## src/rtl/score_tick_gen.sv

```systemverilog
`default_nettype none
// ============================================================================
// Module      : score_tick_gen
// Description : Score-advance strobe generator. Emits one ScoreClock pulse per
//               point, with the interval shrinking as the level rises.
// Revision    : 1.0 - initial release
// ============================================================================
module score_tick_gen #(
    parameter int unsigned BASE_PERIOD  = 2500000,
    parameter int unsigned MIN_PERIOD   = 1000000,
    parameter int unsigned PERIOD_STEP  = 250000,
    parameter int unsigned LEVEL_POINTS = 100,
    parameter int unsigned MAX_LEVEL    = 6
) (
    input  logic        clk,
    input  logic        rst,
    input  logic        start,
    input  logic        collide,
    output logic        ScoreClock,
    output logic        scoreRst,
    output logic        running,
    output logic [3:0]  level,
    output logic [13:0] points
);

    localparam logic [1:0] S_IDLE = 2'd0;
    localparam logic [1:0] S_RUN  = 2'd1;
    localparam logic [1:0] S_DEAD = 2'd2;

    localparam logic [31:0] c_base       = BASE_PERIOD;
    localparam logic [31:0] c_min        = MIN_PERIOD;
    localparam logic [31:0] c_step       = PERIOD_STEP;
    localparam logic [31:0] c_lvl_last   = LEVEL_POINTS - 1;
    localparam logic [31:0] c_max_level32 = MAX_LEVEL;
    localparam logic [3:0]  c_max_level  = c_max_level32[3:0];
    localparam logic [13:0] c_max_points = 14'd9999;

    logic [1:0]  r_state,   w_state_nxt;
    logic [31:0] r_divider, w_divider_nxt;
    logic [31:0] r_period,  w_period_nxt;
    logic [31:0] r_pil,     w_pil_nxt;
    logic [3:0]  r_level,   w_level_nxt;
    logic [13:0] r_points,  w_points_nxt;
    logic        r_tick,    w_tick_nxt;
    logic        r_srst,    w_srst_nxt;

    always_ff @(posedge clk) begin
        if (rst) begin
            r_state   <= S_IDLE;
            r_divider <= '0;
            r_period  <= c_base;
            r_pil     <= '0;
            r_level   <= '0;
            r_points  <= '0;
            r_tick    <= 1'b0;
            r_srst    <= 1'b0;
        end else begin
            r_state   <= w_state_nxt;
            r_divider <= w_divider_nxt;
            r_period  <= w_period_nxt;
            r_pil     <= w_pil_nxt;
            r_level   <= w_level_nxt;
            r_points  <= w_points_nxt;
            r_tick    <= w_tick_nxt;
            r_srst    <= w_srst_nxt;
        end
    end

    always_comb begin
        w_state_nxt   = r_state;
        w_divider_nxt = r_divider;
        w_period_nxt  = r_period;
        w_pil_nxt     = r_pil;
        w_level_nxt   = r_level;
        w_points_nxt  = r_points;
        w_tick_nxt    = 1'b0;
        w_srst_nxt    = 1'b0;

        case (r_state)
            S_RUN: begin
                // Collision wins over a coincident tick: no point is scored.
                if (collide) begin
                    w_state_nxt = S_DEAD;
                end else if (r_divider == r_period - 32'd1) begin
                    w_divider_nxt = '0;
                    w_tick_nxt    = 1'b1;
                    w_points_nxt  = (r_points == c_max_points) ? 14'd0 : r_points + 14'd1;
                    if (r_pil == c_lvl_last) begin
                        w_pil_nxt = '0;
                        if (r_level < c_max_level)
                            w_level_nxt = r_level + 4'd1;
                        // Compare before subtracting so the period never underflows.
                        w_period_nxt = (r_period >= c_min + c_step) ? r_period - c_step : c_min;
                    end else begin
                        w_pil_nxt = r_pil + 32'd1;
                    end
                end else begin
                    w_divider_nxt = r_divider + 32'd1;
                end
            end
            default: begin
                if (start) begin
                    w_state_nxt   = S_RUN;
                    w_srst_nxt    = 1'b1;
                    w_divider_nxt = '0;
                    w_points_nxt  = '0;
                    w_pil_nxt     = '0;
                    w_level_nxt   = '0;
                    w_period_nxt  = c_base;
                end
            end
        endcase
    end

    assign ScoreClock = r_tick;
    assign scoreRst   = r_srst;
    assign running    = (r_state == S_RUN);
    assign level      = r_level;
    assign points     = r_points;

endmodule
`default_nettype wire
```

## config.mk

```make
export PLATFORM = asap7
export DESIGN_NAME = score_tick_gen
export DESIGN_NICKNAME = d
export VERILOG_FILES = /design/src/rtl/score_tick_gen.sv
export SDC_FILE = /design/constraint.sdc
export NUM_CORES = 1
export LEC_CHECK = 0
export BUFFER_PORTS_ARGS = -buffer_cell BUFx2_ASAP7_75t_R
export CORE_UTILIZATION = 28
export CORNER = BC
export DETAILED_ROUTE_END_ITERATION = 7
export SKIP_LAST_GASP = 1
export SYNTH_ARGS = -nofsm -noshare
export SYNTH_HDL_FRONTEND = slang
export SYNTH_SLANG_ARGS = --single-unit
```

## constraint.sdc

```tcl
# times in ps, capacitances in fF
create_clock -name clk -period 410 [get_ports clk]
set_input_delay 41 -clock clk [delete_from_list [all_inputs] [get_ports clk]]
set_output_delay 41 -clock clk [all_outputs]
set_load 1 [all_outputs]
```

# Word-level counts from Yosys, hierarchy flattened
# Index checks and enable logic that the tools add are counted.
[totals]
wordCells = 64
latchBits = 0
romBits = 0
out_inout_bits = 21
ramBits = 0
ff_bits = 118
memories = 0
[classes]
mux = 30
eq_ne = 9
n_reduce_logical = 8
multipliers = 0
div = 0
shift = 0
magnitude_cmp = 2
bitwise = 1
n_addsub = 6
[ops]
columns = ["cell", "count"]
rows = [
  ["32-bit two-way mux", 14],
  ["14-bit two-way mux", 5],
  ["32-bit by 1-bit adder with 32-bit output, second input constant", 2],
  ["32-bit == test", 1],
  ["32-bit by 7-bit == test with 1-bit output, second input constant", 1],
  ["32-bit by 21-bit >= comparator with 1-bit output, second input constant", 1],
  ["32-bit by 1-bit subtractor with 32-bit output, second input constant", 1],
  ["32-bit by 18-bit subtractor with 32-bit output, second input constant", 1],
  ["4-bit two-way mux", 6],
  ["14-bit by 1-bit adder with 14-bit output, second input constant", 1],
  ["14-bit == test, second input constant", 1],
  ["2-bit two-way mux", 3],
  ["2-bit by 1-bit != test with 1-bit output, second input constant", 3],
  ["5-bit AND reduction", 1],
  ["4-bit by 1-bit adder with 4-bit output, second input constant", 1],
  ["4-bit by 3-bit less-than comparator with 1-bit output, second input constant", 1],
  ["2-bit != test, second input constant", 2],
  ["2-bit AND reduction", 2],
  ["4-bit AND reduction", 1],
  ["3-bit AND reduction", 1],
  ["3-bit OR reduction", 1],
  ["2-bit by 1-bit == test with 1-bit output, second input constant", 1],
  ["1-bit two-way mux", 2],
  ["2-bit nonzero test", 1],
  ["other kinds (2)", 2],
]

# Longest topological paths before layout
[logic_depth]
depth_word = 6
depth_mapped = 13
mapped_depth_nobuf = 9

# Worst setup path before layout
# Ideal clock, no wire load.
[synth_path]
kind = "register -> register"
from = "reg r_period[15]"
to = "reg r_points[13], in the netlist points[13]"
t_arrival_ps = 341.3
path_slack_ps = 53.7
path_buffers = 4
setup_ps = 15.0
t_required_ps = 395.0
path_stages_with_launch = 14
cell_sequence = "DFFHQNx1 -> BUFx6f -> AND4x2 -> AND4x1 -> BUFx6f -> AND2x2 -> XNOR2x2 -> OR4x1 -> OR5x1 -> AO21x1 -> BUFx6f -> BUFx6f -> OR4x1 -> OAI21x1"
[synth_between]
elab_chain_len = 4
[synth_lines]
columns = ["item", "line", "source"]
rows = [
  ["from (decl)", "40", "logic [31:0] r_period, w_period_nxt;"],
  ["from (signal assigned)", "51", "r_period <= c_base;"],
  ["from (signal assigned)", "60", "r_period <= w_period_nxt;"],
  ["32-bit by 1-bit subtractor with 32-bit output", "84", "end else if (r_divider == r_period - 32'd1) begin"],
  ["32-bit == test", "84", ""],
  ["2-bit by 1-bit != test with 1-bit output (no line)", "n/a", ""],
  ["3-bit AND reduction (no line)", "n/a", ""],
  ["to (signal assigned)", "63", "r_points <= w_points_nxt;"],
  ["to (decl)", "43", "logic [13:0] r_points, w_points_nxt;"],
]
# No other way between the ends.
# A chain may end at the register's enable or synchronous reset.

# Final worst setup path
[layout_path]
from = "reg r_period[19]"
to = "reg r_pil[22]"
[layout_between]
elab_chain_len = 4
[layout_lines]
columns = ["item", "line", "source"]
rows = [
  ["32-bit by 1-bit subtractor with 32-bit output", "84", ""],
  ["32-bit == test", "84", ""],
  ["2-bit by 1-bit != test with 1-bit output (no line)", "n/a", ""],
  ["3-bit AND reduction (no line)", "n/a", ""],
  ["to (signal assigned)", "61", "r_pil <= w_pil_nxt;"],
  ["to (decl)", "41", "logic [31:0] r_pil, w_pil_nxt;"],
]
# No other way between the ends.

==> key figures <==
Critical path
  • Critical path's slowest cell: DFFHQNx1
  • WP depth: 10
  • Crit path from: r_period[19]$_SDFFE_PP0P_
  • Crit Reg-Reg Endpoint: r_pil[22]$_SDFFE_PP0P_
  • Crit Path Class: reg2reg
  • Critical path launch point type: flip-flop
  • Worst Setup End Kind: flip-flop
  • R2R Setup Slk: 22 ps
  • Required time of the critical path: 461 ps
  • Worst path max stage delay: 51 ps
  • Crit path cell chain: AND4x1 > AND4x1 > NAND2x1 > OR4x1 > AND2x2 > OR5x1 > AO21x1 > BUFx6f > OR4x1 > AOI21x1
  • Critical path endpoint: r_pil[22]$_SDFFE_PP0P_
  • Top Family by Delay on Critical Path: simple AND/OR/NAND/NOR gates
  • Worst r2r path cells: 10
  • CP bufs+invs: 1
  • Crit path max fanout: 42
  • Crit path arrival time: 439 ps
  • Critical R2R Launch: r_period[19]$_SDFFE_PP0P_

STA
  • Worst rel slew slack: 67.9%
  • Worst Skew: 8.05 ps
  • Period utilization: 94.7%
  • Final number of setup-violating endpoints: 0
  • Final min period: 388 ps
  • Fmax: 2.57 GHz
  • Worst hold slack: 2.89 ps
  • Final Hold Viols: 0
  • Final worst slack: 21.6 ps
  • TNS Setup: 0 ps
  • Slew @ Worst Pin: 103 ps
  • RSZ-0062 raised after global routing: false
  • Pins Over Slew Limit: 0

Final layout
  • Fraction of layout cells with a size suffix above 1: 31.4%
  • Layout area overhead: 9.76%
  • Final Core Density: 31.1%
  • Final instance count without filler cells: 1,090
  • Fin area: 125 um^2
  • Final nets: 933
  • Diode count: 0

CTS
  • Post_cts resized: 0
  • CTS tree: done
  • Clk buf depth: 2
  • Setup Buffers After CTS: 0
  • Clk slew on worst S/H paths: 12 ps
  • Worst skew pair latency: 66 ps
  • CTS buffer count: 17
  • H-tree depth: 4
  • # clock sinks: 114
  • Root Buffer: BUFx4

GRT
  • First-pass GRT wire length: 3960 um
  • Largest net degree at the start of global routing: 43
  • Grt total ovfl: 0
  • Vias in the first global route: 7,628
  • Global Route Usage Sum: 6.33%

Pwr
  • Peak VDD IR: 0.00326 V
  • Leak: 82.8 nW
  • Tot Pwr: 1.10 mW
  • Cell Pwr Density: 8860 nW/um^2

Logic synthesis
  • Post-synth cell types: 38
  • Commonest cells in the netlist: DFFHQNx1, INVx1, AND3x1, AO21x1, OR3x1
  • Ys flop type: DFFHQNx1
  • Synthesized area: 114 um^2
  • Sequential share of the synthesized area: 29.3%
  • Top cell type's share of synthesized area: 29.3%
  • Avg Cell Area, Syn: 0.124 um^2
  • Ys Warns: 1
  • Largest cells by area after synthesis: DFFHQNx1, XNOR2x2, AND3x1
  • Asr flop ratio synth: 0%
  • Seq cells post-synth: 114
  • Most frequent cell after synthesis: DFFHQNx1
  • Cells after Synth: 913
  • Syn nets: 917
  • Area leader, netlist: DFFHQNx1

Worst hold path
  • Hold Crit Start: start
  • Worst min-delay path class: in2reg

Placement
  • Port bufs: 24
  • Placement Cell Area: 117 um^2
  • Placed Instances: 1,057
  • Pre-CTS WS: 28.5 ps
  • Final Wtd Congestion: 0.568
  • DP Wirelength: 1850 um

Floorplanning
  • Placement Rows: 74
  • Ports: 25
  • Core Box Area: 401 um^2
  • Initial Util: 28.3%
  • Chip height: 22.1 um
  • Die Span X: 22.1 um
  • Die ar.: 490 um^2

Routing
  • DR WL M3: 1230 um
  • Initial DRC Count: 175
  • Post-route ant nets: 0
  • DR pass1 iterations: 4
  • Via/cell ratio: 7.72
  • M2 Wirelength: 1100 um
  • Vias: 8,417
  • # DRC: 0
  • WL/cell: 2.33 um
  • Routed M4 length: 194 um
  • Total Wirelength: 2540 um

Status
  • Outcome: complete, no violations

Run
  • Max-cap violations: 0
-- layout by cell type (no fill, tap or decap), types with 20 or more instances in the layout --
| cell | n |
|---|---|
| DFFHQNx1 | 114 |
| INVx1 | 83 |
| AND3x1 | 65 |
| AO21x1 | 61 |
| OR3x1 | 54 |
| AND2x2 | 49 |
| AND4x1 | 44 |
| NAND2x1 | 38 |
| XNOR2x2 | 38 |
| OAI21x1 | 38 |
| OA21x2 | 31 |
| OR4x1 | 30 |
| OR2x2 | 29 |
| BUFx3 | 29 |
| NOR2x1 | 27 |
| XOR2x2 | 25 |
| BUFx2 | 25 |
| AOI21x1 | 20 |
-- where the power goes --
part           internal (mW)  leakage, nW  switching, mW  total, mW
logic                 0.0284         58.6         0.0524     0.0809
clock network          0.367         5.78          0.230      0.597
registers              0.423         18.5        0.00272      0.426
-- cells by family (layout without fill, tap and decap cells) --
kind of cell,count (synthesis),after routing,synth area share (%)
DFF,114,114,29.3
AOI/OAI and AO/OA,213,213,22.1
buffers and inverters,142,171,7.64
xor gates and xnor gates,63,63,8.89
and+or+nand+nor,381,381,32.1
-- worst min-delay path, delay by kind of cell --
family | cells | cell delay (ps)
AND/OR/NAND/NOR | 1 | 6
AO/OA/AOI/OAI | 1 | 8
buffers and inverters | 2 | 22
-- sequential cells by signal (all words and copies together), names as in the netlist --
register / count
ScoreClock: 1
points: 14
r_period: 28
scoreRst: 1
level: 4
r_state: 2
r_divider: 32
r_pil: 32
-- worst min path at each step --
stage | cells past startpoint | slack, ps | to
floorplan | 1 | 37 | r_pil[23]$_SDFFE_PP0P_
global placement | 1 | 39 | r_pil[27]$_SDFFE_PP0P_
detailed placement | 1 | 40 | r_pil[23]$_SDFFE_PP0P_
CTS | 4 | 0.8 | r_state[1]$_SDFFE_PP0P_
global route | 4 | 2 | r_state[1]$_SDFFE_PP0P_
finish | 4 | 3 | r_state[1]$_SDFFE_PP0P_
-- layout make-up --
| class | instances | area, um^2 |
|---|---|---|
| clock inverters | 11 | 2.25 |
| repair buffers | 56 | 4.65 |
| clock buffers | 21 | 4.91 |
| well taps | 148 | 4.32 |
| fillers | 1781 | 277 |
| inverters | 83 | 3.63 |
| multi-input cells | 657 | 71.7 |
| flip-flops and latches | 114 | 33.2 |
-- metal layers --
layer	vias up	global-route usage, %	part of all wire, %
M3	407	12.5	48
M6	0	0	0
M2	4678	15.6	43
M1	3298	-	-
M4	34	1.55	7.6
M7	-	0	0
M5	0	1.10	1.1
-- what timing repair did --
action	4_1_cts	5_1_grt
setup endpoints to repair	0	0
hold endpoints to repair	1	0
hold buffers	1	0
Power figures use the tool's default switching activity.
